`src/rtl/mem_stage_pkg.sv`:
```
`default_nettype none
// ============================================================================
// Module      : mem_stage_pkg
// Description : Shared definitions for the MEM-stage data access unit:
//               RV32 load/store funct3 codes, access FSM states, byte-enable
//               patterns and an access-size decode helper.
// Revision    : 1.0 - initial release
// ============================================================================
package mem_stage_pkg;

    // RV32 funct3 encodings for loads and stores
    localparam logic [2:0] F3_LB  = 3'b000;
    localparam logic [2:0] F3_LH  = 3'b001;
    localparam logic [2:0] F3_LW  = 3'b010;
    localparam logic [2:0] F3_LBU = 3'b100;
    localparam logic [2:0] F3_LHU = 3'b101;
    localparam logic [2:0] F3_SB  = 3'b000;
    localparam logic [2:0] F3_SH  = 3'b001;
    localparam logic [2:0] F3_SW  = 3'b010;

    // Access FSM
    typedef enum logic [1:0] {
        IDLE = 2'd0,
        REQ  = 2'd1,
        DONE = 2'd2
    } state_t;

    // Byte-enable patterns before lane shifting
    localparam logic [3:0] BE_BYTE = 4'b0001;
    localparam logic [3:0] BE_HALF = 4'b0011;
    localparam logic [3:0] BE_WORD = 4'b1111;

    typedef enum logic [1:0] {
        SIZE_BYTE = 2'd0,
        SIZE_HALF = 2'd1,
        SIZE_WORD = 2'd2
    } size_t;

    // funct3[1:0] carries the size; the reserved codes 011 and 11x fall
    // through to word size.
    function automatic size_t decode_size(input logic [2:0] func3);
        size_t size;
        case (func3[1:0])
            2'b00:   size = SIZE_BYTE;
            2'b01:   size = SIZE_HALF;
            default: size = SIZE_WORD;
        endcase
        return size;
    endfunction

endpackage
`default_nettype wire

```
`src/rtl/load_align_ext.sv`:
```
`default_nettype none
// ============================================================================
// Module      : load_align_ext
// Description : Combinational load formatter. Selects the addressed byte or
//               halfword of a read word and sign- or zero-extends it.
// Ports       : rdata    in  32  word returned by the data bus
//               byte_off in  2   byte address low bits
//               func3    in  3   RV32 load funct3
//               result   out 32  extended load value
// Revision    : 1.0 - initial release
// ============================================================================
module load_align_ext
    import mem_stage_pkg::*;
(
    input  logic [31:0] rdata,
    input  logic [1:0]  byte_off,
    input  logic [2:0]  func3,
    output logic [31:0] result
);

    logic [7:0]  w_byte;
    logic [15:0] w_half;
    logic        w_unsigned;

    // funct3[2] distinguishes LBU/LHU from LB/LH
    assign w_unsigned = func3[2];

    always_comb begin
        w_byte = rdata[7:0];
        case (byte_off)
            2'd0:    w_byte = rdata[7:0];
            2'd1:    w_byte = rdata[15:8];
            2'd2:    w_byte = rdata[23:16];
            default: w_byte = rdata[31:24];
        endcase
    end

    // Halfword selection ignores byte_off[0]: odd halfword addresses are
    // aligned down.
    assign w_half = byte_off[1] ? rdata[31:16] : rdata[15:0];

    always_comb begin
        result = rdata;
        case (decode_size(func3))
            SIZE_BYTE: result = w_unsigned ? {24'd0, w_byte}
                                           : {{24{w_byte[7]}}, w_byte};
            SIZE_HALF: result = w_unsigned ? {16'd0, w_half}
                                           : {{16{w_half[15]}}, w_half};
            default:   result = rdata;
        endcase
    end

endmodule
`default_nettype wire

```
`src/rtl/data_mem_access.sv`:
```
`default_nettype none
// ============================================================================
// Module      : data_mem_access
// Description : MEM-stage access unit. Turns RV32 load/store requests into
//               word-aligned bus transactions with byte enables, stalls the
//               pipeline until completion, and returns extended load data.
//               Optional macro MEM_MISALIGN_CHECK_EN: when defined, misaligned
//               halfword/word accesses skip the bus and raise OUT_misaligned.
// Parameters  : TIMEOUT_CYCLES - REQ cycles without mem_ack before bus error
// Ports       : clk, reset (async, active-high)
//               IN_mem_read/IN_mem_write/IN_func3/IN_addr/IN_store_data
//                   - request from EX/MEM
//               OUT_load_data/OUT_busywait/OUT_bus_error/OUT_misaligned
//                   - result and status towards the pipeline
//               mem_req/mem_we/mem_addr/mem_wdata/mem_be - bus request
//               mem_rdata/mem_ack - bus response
// Revision    : 1.0 - initial release
// ============================================================================
module data_mem_access
    import mem_stage_pkg::*;
#(
    parameter int TIMEOUT_CYCLES = 16
) (
    input  logic        clk,
    input  logic        reset,
    input  logic        IN_mem_read,
    input  logic        IN_mem_write,
    input  logic [2:0]  IN_func3,
    input  logic [31:0] IN_addr,
    input  logic [31:0] IN_store_data,
    output logic [31:0] OUT_load_data,
    output logic        OUT_busywait,
    output logic        OUT_bus_error,
    output logic        OUT_misaligned,
    output logic        mem_req,
    output logic        mem_we,
    output logic [31:0] mem_addr,
    output logic [31:0] mem_wdata,
    output logic [3:0]  mem_be,
    input  logic [31:0] mem_rdata,
    input  logic        mem_ack
);

    localparam int CNT_W = $clog2(TIMEOUT_CYCLES + 1);

    state_t             r_state;
    state_t             w_next_state;
    logic [CNT_W-1:0]   r_cnt;
    logic               r_mem_we;
    logic [31:0]        r_mem_addr;
    logic [31:0]        r_mem_wdata;
    logic [3:0]         r_mem_be;
    logic [2:0]         r_func3;
    logic [1:0]         r_byte_off;
    logic [31:0]        r_load_data;
    logic               r_bus_error;

    logic               w_req_any;
    logic               w_misaligned;
    logic               w_timeout;
    size_t              w_size;
    logic [3:0]         w_be;
    logic [31:0]        w_wdata;
    logic [31:0]        w_load_fmt;

    assign w_req_any = IN_mem_read | IN_mem_write;
    assign w_size    = decode_size(IN_func3);
    assign w_timeout = (r_state == REQ) && !mem_ack
                       && (r_cnt == CNT_W'(TIMEOUT_CYCLES));

`ifdef MEM_MISALIGN_CHECK_EN
    logic r_misaligned;

    assign w_misaligned = ((w_size == SIZE_HALF) && IN_addr[0])
                       || ((w_size == SIZE_WORD) && (IN_addr[1:0] != 2'b00));

    // Pulses only in the DONE cycle that follows a rejected request
    always_ff @(posedge clk or posedge reset) begin
        if (reset) begin
            r_misaligned <= 1'b0;
        end else begin
            r_misaligned <= (r_state == IDLE) && w_req_any && w_misaligned;
        end
    end

    assign OUT_misaligned = r_misaligned;
`else
    assign w_misaligned   = 1'b0;
    assign OUT_misaligned = 1'b0;
`endif

    // Store lanes: data is replicated across the word so the byte enables
    // alone pick the target lane. Writes win when read and write are both set.
    always_comb begin
        w_be    = BE_WORD;
        w_wdata = 32'd0;
        if (IN_mem_write) begin
            w_wdata = IN_store_data;
            case (w_size)
                SIZE_BYTE: begin
                    w_be    = BE_BYTE << IN_addr[1:0];
                    w_wdata = {4{IN_store_data[7:0]}};
                end
                SIZE_HALF: begin
                    w_be    = BE_HALF << {IN_addr[1], 1'b0};
                    w_wdata = {2{IN_store_data[15:0]}};
                end
                default: begin
                    w_be    = BE_WORD;
                    w_wdata = IN_store_data;
                end
            endcase
        end
    end

    load_align_ext u_load_align_ext (
        .rdata    (mem_rdata),
        .byte_off (r_byte_off),
        .func3    (r_func3),
        .result   (w_load_fmt)
    );

    always_comb begin
        w_next_state = r_state;
        case (r_state)
            IDLE: begin
                if (w_req_any) begin
                    w_next_state = w_misaligned ? DONE : REQ;
                end
            end
            REQ: begin
                if (mem_ack || w_timeout) begin
                    w_next_state = DONE;
                end
            end
            DONE:    w_next_state = IDLE;
            default: w_next_state = IDLE;
        endcase
    end

    always_ff @(posedge clk or posedge reset) begin
        if (reset) begin
            r_state     <= IDLE;
            r_cnt       <= '0;
            r_mem_we    <= 1'b0;
            r_mem_addr  <= 32'd0;
            r_mem_wdata <= 32'd0;
            r_mem_be    <= 4'd0;
            r_func3     <= 3'd0;
            r_byte_off  <= 2'd0;
            r_load_data <= 32'd0;
            r_bus_error <= 1'b0;
        end else begin
            r_state <= w_next_state;
            case (r_state)
                IDLE: begin
                    r_bus_error <= 1'b0;
                    if (w_req_any) begin
                        if (w_misaligned) begin
                            r_load_data <= 32'd0;
                        end else begin
                            r_mem_we    <= IN_mem_write;
                            r_mem_addr  <= {IN_addr[31:2], 2'b00};
                            r_mem_wdata <= w_wdata;
                            r_mem_be    <= w_be;
                            r_func3     <= IN_func3;
                            r_byte_off  <= IN_addr[1:0];
                            // Counts the REQ cycle being entered
                            r_cnt       <= CNT_W'(1);
                        end
                    end
                end
                REQ: begin
                    // An ack in the final allowed cycle still completes normally
                    if (mem_ack) begin
                        if (!r_mem_we) begin
                            r_load_data <= w_load_fmt;
                        end
                    end else if (w_timeout) begin
                        r_bus_error <= 1'b1;
                        r_load_data <= 32'd0;
                    end else begin
                        r_cnt <= r_cnt + 1'b1;
                    end
                end
                default: begin
                    r_bus_error <= 1'b0;
                    r_cnt       <= '0;
                end
            endcase
        end
    end

    // Request strobe derives from the async-reset state register, so reset
    // withdraws it without waiting for a clock edge.
    assign mem_req       = (r_state == REQ);
    assign mem_we        = r_mem_we;
    assign mem_addr      = r_mem_addr;
    assign mem_wdata     = r_mem_wdata;
    assign mem_be        = r_mem_be;
    assign OUT_load_data = r_load_data;
    assign OUT_bus_error = r_bus_error;
    assign OUT_busywait  = !reset
                        && (((r_state == IDLE) && w_req_any) || (r_state == REQ));

endmodule
`default_nettype wire

```
`config.mk`:
```
export PLATFORM = asap7
export DESIGN_NAME = data_mem_access
export DESIGN_NICKNAME = d
export VERILOG_FILES = /design/src/rtl/mem_stage_pkg.sv /design/src/rtl/load_align_ext.sv /design/src/rtl/data_mem_access.sv
export SDC_FILE = /design/constraint.sdc
export NUM_CORES = 1
export LEC_CHECK = 0
export ABC_CLOCK_PERIOD_IN_PS = 380
export BUFFER_PORTS_ARGS = -buffer_cell BUFx2_ASAP7_75t_R
export CAP_MARGIN = 30
export CORE_MARGIN = 2
export CORE_UTILIZATION = 30
export CORNER = TC
export CTS_CLUSTER_DIAMETER = 25
export DETAILED_ROUTE_END_ITERATION = 12
export GPL_ROUTABILITY_DRIVEN = 1
export SLEW_MARGIN = 20
export SYNTH_ARGS = -nofsm -noshare
export SYNTH_HDL_FRONTEND = slang
export SYNTH_HIERARCHICAL = 1
export SYNTH_MINIMUM_KEEP_SIZE = 0
export SYNTH_SLANG_ARGS = --single-unit
```
`constraint.sdc`:
```
# times in ps, capacitances in fF
create_clock -name clk -period 380 [get_ports clk]
set_input_delay 57 -clock clk [delete_from_list [all_inputs] [get_ports clk]]
set_output_delay 57 -clock clk [all_outputs]
set_load 2 [all_outputs]
```
## Word-level counts from Yosys, hierarchy flattened

Index checks and enable logic that the tools add are counted.

| storage, ports and cells | value |
|---|---|
| bits in registers | 112 |
| input port bits | 104 |
| word-level logic and storage cells | 72 |

| cells by class | value |
|---|---|
| add/sub/neg operators | 1 |
| equal/unequal tests | 14 |
| shift operators | 2 |
| mux-type cells | 24 |
| bitwise operators | 1 |
| reduce and logical (&&, ||, !) cells | 20 |

Operators with widths:

| kind | count |
|---|---|
| 2-to-1 mux 32 bit | 6 |
| case mux 32 bit (2 select lines) | 2 |
| case mux 8 bit (3 select lines) | 1 |
| 2-to-1 mux 16 bit | 1 |
| 2-to-1 mux 5 bit | 3 |
| equality test 2 x 1 -> 1 bit (second input constant) | 6 |
| zero test 2 bit | 6 |
| case mux 2 bit (2 select lines) | 3 |
| case mux 5 bit (2 select lines) | 1 |
| inequality test 2 bit (second input constant) | 4 |
| case mux 4 bit (2 select lines) | 1 |
| AND reduction 2 bit | 3 |
| AND reduction 3 bit | 2 |
| adder 5 x 1 -> 5 bit (second input constant) | 1 |
| equality test 5 bit (second input constant) | 1 |
| logical AND 1 bit | 4 |
| 2-to-1 mux 2 bit | 2 |
| 2-to-1 mux 4 bit | 1 |
| inequality test 2 x 1 -> 1 bit (second input constant) | 2 |
| left shift 1 x 2 -> 4 bit (first input constant) | 1 |
| left shift 2 x 2 -> 4 bit (first input constant) | 1 |
| 2-to-1 mux 1 bit | 3 |
| equality test 2 bit (second input constant) | 1 |
| zero test 1 bit | 2 |
| 3 further kinds | 4 |

## Longest topological paths before layout

Gate-level depths: netlist (run 1).

| depth | value |
|---|---|
| word-level depth | 6 |
| mapped depth | 9 |
| gate-level depth less buffers | 7 |

## By module

Netlist (run 1), hierarchy kept.

By module, submodules not included:

| module | times used | cells each | area an instance (um^2) |
|---|---|---|---|
| data_mem_access | 1 | 572 | 80.380 |
| load_align_ext | 1 | 114 | 12.801 |

## Worst setup path before layout (run 1)

Ideal clock, no wire load.

| timing path | value |
|---|---|
| path type | register to register |
| start point | register r_func3[1] |
| end point | register r_load_data[15] (netlist: OUT_load_data[15]) |
| library setup time | 8.7 ps |
| data arrival time | 282.7 ps |
| path slack | 88.6 ps |
| cell stages (with the launch flop) | 10 |
| path through | DFFASRHQNx1 INVx1 BUFx6f NOR2x2 AND2x2 AO22x2 BUFx6f AO222x2 AO21x1 AO32x1 |

| between the ends | value |
|---|---|
| longest elaborated chain between the ends | 6 |
| elaborated cells between the ends (all ways) | 8 |
| those cells by class | 2 x eq/ne; 4 x mux; 2 x reduce/logical |

Ends and longest elaborated chain:

| element | line | RTL |
|---|---|---|
| start: declaration | data_mem_access.sv:53 | `logic [2:0] r_func3;` |
| start signal: assignment | data_mem_access.sv:166 | `r_func3 <= IN_func3;` |
| equality test 2 x 1 -> 1 bit / zero test 2 bit (equally long branches) | mem_stage_pkg.sv:43 | `case (func3[1:0])` |
| case mux 2 bit (2 select lines) * | mem_stage_pkg.sv:43 |  |
| equality test 2 x 1 -> 1 bit / zero test 2 bit (equally long branches) | load_align_ext.sv:44 | `case (decode_size(func3))` |
| case mux 32 bit (2 select lines) * | load_align_ext.sv:44 |  |
| named net w_load_fmt[15] | data_mem_access.sv:64 | `logic [31:0] w_load_fmt;` |
| 2-to-1 mux 32 bit * | data_mem_access.sv:176 | `if (!r_mem_we) begin` |
| 2-to-1 mux 32 bit * | data_mem_access.sv:175 | `if (mem_ack) begin` |
| end signal: assignment | data_mem_access.sv:177 | `r_load_data <= w_load_fmt;` |
| end: declaration | data_mem_access.sv:55 | `logic [31:0] r_load_data;` |

The timed path passes the listed nets; every way through them passes the cells marked *. The select of a mux whose other input is x is not followed.
A chain may end at the register's enable or synchronous reset.

## Worst setup path after layout (run 1)

| timing path | value |
|---|---|
| start point | register r_state[1] |
| end point | output mem_req |

| between the ends | value |
|---|---|
| longest elaborated chain between the ends | 1 |

Ends and longest elaborated chain:

| element | line | RTL |
|---|---|---|
| start: declaration | data_mem_access.sv:46 | `state_t r_state;` |
| start signal: assignment | data_mem_access.sv:154 | `r_state <= w_next_state;` |
| equality test 2 x 1 -> 1 bit | data_mem_access.sv:196 | `assign mem_req = (r_state == REQ);` |
| end: declaration | data_mem_access.sv:35 | `output logic mem_req,` |

No other way between the ends.

==> results of run 1 <==
-- through the flow --
stage	instance area (um^2)	total power, uW	util, %	hold WS (ps)
after floorplan	98.1	1570	-	54.8
after global placement	113	1830	37.4	56.7
after CTS	115	2020	38.0	0.0315
final	117	2000	38.7	6.38
after global routing	117	2100	38.7	1.80
after detailed placement	113	1840	37.4	56.8
-- sequential cells by signal, summed over array words and instances, names as in the netlist --
register,count
OUT_bus_error,1
r_func3,3
OUT_load_data,32
r_cnt,5
mem_we,1
mem_be,4
r_state,2
mem_wdata,32
mem_addr,30
r_byte_off,2
-- final timing paths --
kind,slack (ps),startpoint,end,cells past startpoint
worst min register to register,56,r_cnt[4],r_cnt[4],1
worst max-delay path,35,r_state[1],mem_req,3
worst max register to register,56,r_func3[1],OUT_load_data[10],7
max in group asynchronous,267,reset,mem_addr[16],3
worst min-delay path,6,reset,r_cnt[1],2
min in group clk,8,IN_store_data[0],mem_wdata[0],2
-- synth_stat cells (7+ instances only) --
cell,instances,area share (%)
OR2x2,9,0.84
OA211x2,15,1.9
NAND2x1,73,6.9
BUFx3,11,1.0
OR3x1,10,0.94
DFFASRHQNx1,112,46
BUFx6f,7,1.1
BUFx2,42,3.3
AO222x2,8,1.5
OA21x2,41,4.5
AO32x1,66,8.3
AND2x2,21,2.0
INVx1,124,5.8
AND3x1,8,0.75
AO22x1,13,1.8
AO221x1,26,4.1
AO21x1,75,7.0
-- logic make-up after synthesis --
kind of cell | after synthesis | synth area share (%)
compound gates | 254 | 30.4
buf+inv | 187 | 11.5
simple gates | 131 | 12.5
flops | 112 | 45.6
other cells | 2 | 0.0939
-- per-layer routing --
metal  up-vias  wire length, um  track usage, %
M6           0                0               0
M1        2911                -               -
M5           0              124            2.44
M3         584             1190            11.7
M7           -                0               0
M4          96              462            5.27
M2        4300             1030            15.7
-- power groups by stage --
stage	Combinational [uW]	Sequential, uW	Clock [uW]
6_report	1130	686	182
5_1_grt	1200	696	197
4_1_cts	1140	687	188
3_5_place_dp	1140	699	0
3_3_place_gp	1140	697	0
2_1_floorplan	880	689	0
-- layout make-up --
cell class              count  area [um^2]  area share [%]
inverters                 126         5.60            4.77
repair buffers            253         19.0            16.2
well taps                 128         3.73            3.18
clock buffers              11         1.20            1.02
flip-flops and latches    112         42.5            36.2
multi-input cells         385         39.9            34.0
clock inverters             4        0.350           0.298
tie cells                 115         5.03            4.29
-- what timing repair did --
action	CTS	global route
hold endpoints to repair	3	28
gates resized for setup	0	0
setup buffers	0	0
hold buffers	3	28
==> summary.txt, run 1 <==
Status
  – Run status: completed

Power
  – Switching share of total power: 41.5%
  – Switching power: 832 uW
  – Sequential cell fraction of total power: 34.3%
  – Comb power frac: 56.7%
  – Total power density per cell area: 17100 mW/mm^2
  – Internal power: 1170 uW
  – IR Drop Worst-Case VDD: 3.36 mV
  – Relative contribution of the clock network to total power: 9.1%
  – Static leakage: 0.0743 uW

Job
  – Max capacitance violation total: 0

Yosys
  – Post-synthesis register bit count: 112
  – Combined area of all synthesized cells: 93.2 um^2
  – Number of warning messages in the yosys log: 33
  – Average instance area after synthesis: 0.136 um^2
  – Async set-reset flop share out of synthesis: 100%
  – Share of synthesized area occupied by flip-flops and latches: 45.6%
  – Post-synthesis cell type count: 32
  – Ys flop type: DFFASRHQNx1
  – Synth Instances: 686

Place
  – Placed wire-length estimate: 2060 um
  – Number of buffers inserted by port buffering: 205
  – Gp weighted congestion: 0.564
  – Worst setup timing slack at the placement stage: 61.0 ps
  – Total instance count after detailed placement: 1088

Setup path
  – Signal arrival time at the worst endpoint: 288 ps
  – Worst setup SP type: flip-flop
  – Critical path's top delay family: buffers and inverters
  – Critical path class: reg2out
  – Cell breakdown of the critical path: NAND2x1 -> INVx3 -> BUFx2
  – Critical-path top delay cell: DFFASRHQNx1
  – Peak fanout along the critical path: 36
  – Crit-path max cell delay: 87 ps
  – Worst Path Required: 323 ps
  – Buffers plus inverters on the worst setup path: 2
  – Type of destination of the critical path: output pin

CTS
  – Number of buffers added by the clock tree synthesis step: 9
  – Clock latency on the worst-skew pair: 70 ps
  – Number of H-tree levels: 3
  – Clock root buffer: BUFx4
  – Clock transition at path regs: 31 ps
  – Clock buffer depth: 2
  – CTS tree: built
  – # clock sinks: 112

Route
  – First-iteration detailed-routing DRC count: 303
  – Routed Antenna Nets: 0
  – Number of optimization iterations in the first detailed-route pass: 4
  – Routed length per instance: 2.47 um
  – Vias: 7891
  – Ratio of routed vias to standard cells: 6.96
  – Number of remaining DRC errors: 0
  – Total Wirelength: 2810 um

STA
  – Number of pins with negative max-slew slack in the final report: 0
  – Minimum period implied by the final worst setup slack: 345 ps
  – Final clock period utilization by the worst path: 90.9%
  – Final setup violation count: 0
  – Hold violation total from the final report: 0
  – F_max: 2.90 GHz
  – Total negative slack: 0 ps
  – Final worst slack: 34.7 ps
  – Measured slew at the worst slew-check pin: 146 ps
  – Clock Skew: 5.21 ps
  – RSZ-0062 raised after global routing: no
  – Max-slew headroom at the worst pin: 54.5%

Layout
  – Number of filler cells placed in the layout: 1537
  – Ratio of cells with drive above 1 in the final layout: 36.7%
  – Final Net Count: 1106
  – Highest-count cells in the layout ignoring fill and taps: BUFx2, INVx1, DFFASRHQNx1, TIEHIx1, AO21x1
  – Antenna diode count: 0
  – Number of standard cells in the layout, taps in and fillers out: 1134
  – Most frequent standard cell in the layout excluding fill and tap cells: BUFx2
  – Area growth from synthesis to layout: 25.8%

Worst hold path
  – Worst min-delay path class: in2async

GRT
  – Combined global-route utilization of all metal layers: 7.04%
  – Wire length of the first global-routing pass: 4080 um
  – Sum of overflow across all layers after global routing: 0
  – Number of global-route vias before repair: 6788
  – Maximum number of pins on one net before global-route repair: 55

Floorplanning
  – Starting utilization of the core area: 30.7%
  – Number of placement rows: 64
  – Width of the die: 21.6 um
  – Die ar.: 468 um^2
  – Total core area: 303 um^2
  – Vert. Die Dim: 21.6 um
  – Io pins: 209
(Power assumes the default switching activity.)
==> run 2: changes to the inputs <==
--- a/config.mk
+++ b/config.mk
@@ -6,5 +6,5 @@
 export NUM_CORES = 1
 export LEC_CHECK = 0
-export ABC_CLOCK_PERIOD_IN_PS = 380
+export ABC_CLOCK_PERIOD_IN_PS = 370
 export BUFFER_PORTS_ARGS = -buffer_cell BUFx2_ASAP7_75t_R
 export CAP_MARGIN = 30
@@ -15,5 +15,4 @@
 export DETAILED_ROUTE_END_ITERATION = 12
 export GPL_ROUTABILITY_DRIVEN = 1
-export SLEW_MARGIN = 20
 export SYNTH_ARGS = -nofsm -noshare
 export SYNTH_HDL_FRONTEND = slang
==> constraint.sdc (replaced) <==
# times in ps, capacitances in fF
create_clock -name clk -period 370 [get_ports clk]
set_input_delay 55.5 -clock clk [delete_from_list [all_inputs] [get_ports clk]]
set_output_delay 55.5 -clock clk [all_outputs]
set_load 5 [all_outputs]
==> summary.txt, run 2 (same netlist as run 1, synthesis figures left out) <==
Layout
  – Final core occ: 38.8%
  – Antenna diode count: 0
  – Multi-input logic area: 39.9 um^2
  – Ratio of cells with drive above 1 in the final layout: 36.9%
  – Highest-count cells in the layout ignoring fill and taps: BUFx2, INVx1, DFFASRHQNx1, TIEHIx1, AO21x1
  – Area growth from synthesis to layout: 26.4%
  – Final Net Count: 1110
  – Sequential cell area: 42.5 um^2
  – Number of filler cells placed in the layout: 1570
  – Most frequent standard cell in the layout excluding fill and tap cells: BUFx2

Floorplanning
  – Vert. Die Dim: 21.6 um
  – Total core area: 303 um^2
  – Width of the die: 21.6 um
  – Number of placement rows: 64
  – Io pins: 209
  – Starting utilization of the core area: 30.7%
  – Die ar.: 468 um^2

STA
  – Number of pins with negative max-slew slack in the final report: 0
  – Measured slew at the worst slew-check pin: 143 ps
  – Total negative slack: 0 ps
  – RSZ-0062 raised after global routing: no
  – Hold violation total from the final report: 0
  – Clock Skew: 5.76 ps
  – Max-slew headroom at the worst pin: 55.3%
  – Minimum period implied by the final worst setup slack: 350 ps
  – F_max: 2.85 GHz
  – Final clock period utilization by the worst path: 94.7%
  – Final setup violation count: 0

CTS
  – Clock latency on the worst-skew pair: 70 ps
  – Clock buffer depth: 2
  – # clock sinks: 112
  – CTS tree: built
  – Clock transition at path regs: 35 ps
  – Clock root buffer: BUFx4
  – Number of buffers added by the clock tree synthesis step: 9
  – Number of H-tree levels: 3

GRT
  – Sum of overflow across all layers after global routing: 0
  – Maximum number of pins on one net before global-route repair: 66
  – Wire length of the first global-routing pass: 4130 um
  – Number of global-route vias before repair: 6995
  – Combined global-route utilization of all metal layers: 7.09%

Power
  – Overall power consumption: 2250 uW
  – Total power density per cell area: 19100 mW/mm^2
  – Static leakage: 0.0745 uW
  – IR Drop Worst-Case VDD: 4.43 mV

Route
  – Vias: 8024
  – Ratio of routed vias to standard cells: 7.05
  – Routed Antenna Nets: 0
  – First-iteration detailed-routing DRC count: 314
  – Number of optimization iterations in the first detailed-route pass: 4
  – Total Wirelength: 2830 um
  – Number of remaining DRC errors: 0
  – Routed length per instance: 2.49 um

Place
  – Number of buffers inserted by port buffering: 205
  – Gp weighted congestion: 0.556
  – Placed wire-length estimate: 2070 um

Setup path
  – Signal arrival time at the worst endpoint: 295 ps
  – Peak fanout along the critical path: 32
  – Crit-path max cell delay: 87 ps
  – Reg-to-reg startpoint: r_func3[1]
  – Critical path class: reg2out
  – Type of destination of the critical path: output pin
  – Worst Path Required: 315 ps
  – Buffers plus inverters on the worst setup path: 2
  – Cell breakdown of the critical path: NAND2x1 -> INVx3 -> BUFx2
  – Critical-path top delay cell: DFFASRHQNx1
  – Worst setup SP type: flip-flop
  – Critical path's top delay family: buffers and inverters
  – Worst setup startpoint: r_state[1]

Status
  – Run status: completed

Worst hold path
  – Worst min-delay path class: in2reg
  – Launch point of the worst hold path: IN_store_data[2]

Job
  – Max capacitance violation total: 0
run 2: worst register-to-register path: cells and delay by family, from the launching register on:
kind	cells	stage delay, ps
buffers and inverters	3	88
flip-flops	1	67
AND/OR/NAND/NOR	2	90
AO/OA/AOI/OAI	3	86
run 2: power by group:
part	switching [uW]	internal, uW	total, uW	leakage, uW
clock	130	55.5	185	0.00177
sequential	105	599	704	0.0200
combinational	810	547	1360	0.0528
run 2: per-stage QoR:
step | area [um^2] | instances | setup WS [ps] | hold slack [ps]
final | 118 | 1138 | 19.6 | 5.70
after global routing | 118 | 1138 | 4.26 | 0.0875
after CTS | 118 | 1136 | 15.5 | 1.64
after detailed placement | 114 | 1090 | 27.3 | 57.2
after global placement | 114 | 1090 | 30.4 | 56.9
after floorplan | 98.1 | 799 | 15.2 | 54.8
run 2: worst paths after layout:
path / end / slack [ps] / cells after the start
worst min register to register: r_cnt[4] / 56 / 1
worst min-delay path: mem_wdata[2] / 6 / 2
max in group asynchronous: mem_addr[18] / 254 / 3
worst max-delay path: mem_req / 20 / 3
min in group asynchronous: OUT_load_data[0] / 17 / 2
worst max register to register: OUT_load_data[24] / 24 / 8
run 2: routing by layer:
| metal | routed length, um | track usage (%) | part of all wire (%) |
|---|---|---|---|
| M7 | 0 | 0 | 0 |
| M5 | 156 | 2.55 | 5.5 |
| M2 | 1040 | 15.5 | 37 |
| M4 | 456 | 4.96 | 16 |
| M3 | 1180 | 12.2 | 42 |
| M6 | 0 | 0 | 0 |
run 2: cell type report:
cell class                 count  share of cell area (%)
clock inverter                 5                   0.607
timing repair buffer         257                    16.4
multi-input combinational    385                    33.9
sequential                   112                    36.1
tap                          128                    3.17
tie                          115                    4.27
inverter                     126                    4.75
clock buffer                  10                   0.842
run 2: timing repair:
| action | 4_1_cts | 5_1_grt |
|---|---|---|
| hold endpoints to repair | 31 | 2 |
| setup buffers | 0 | 0 |
| resized for setup | 0 | 0 |
| hold buffers | 31 | 2 |
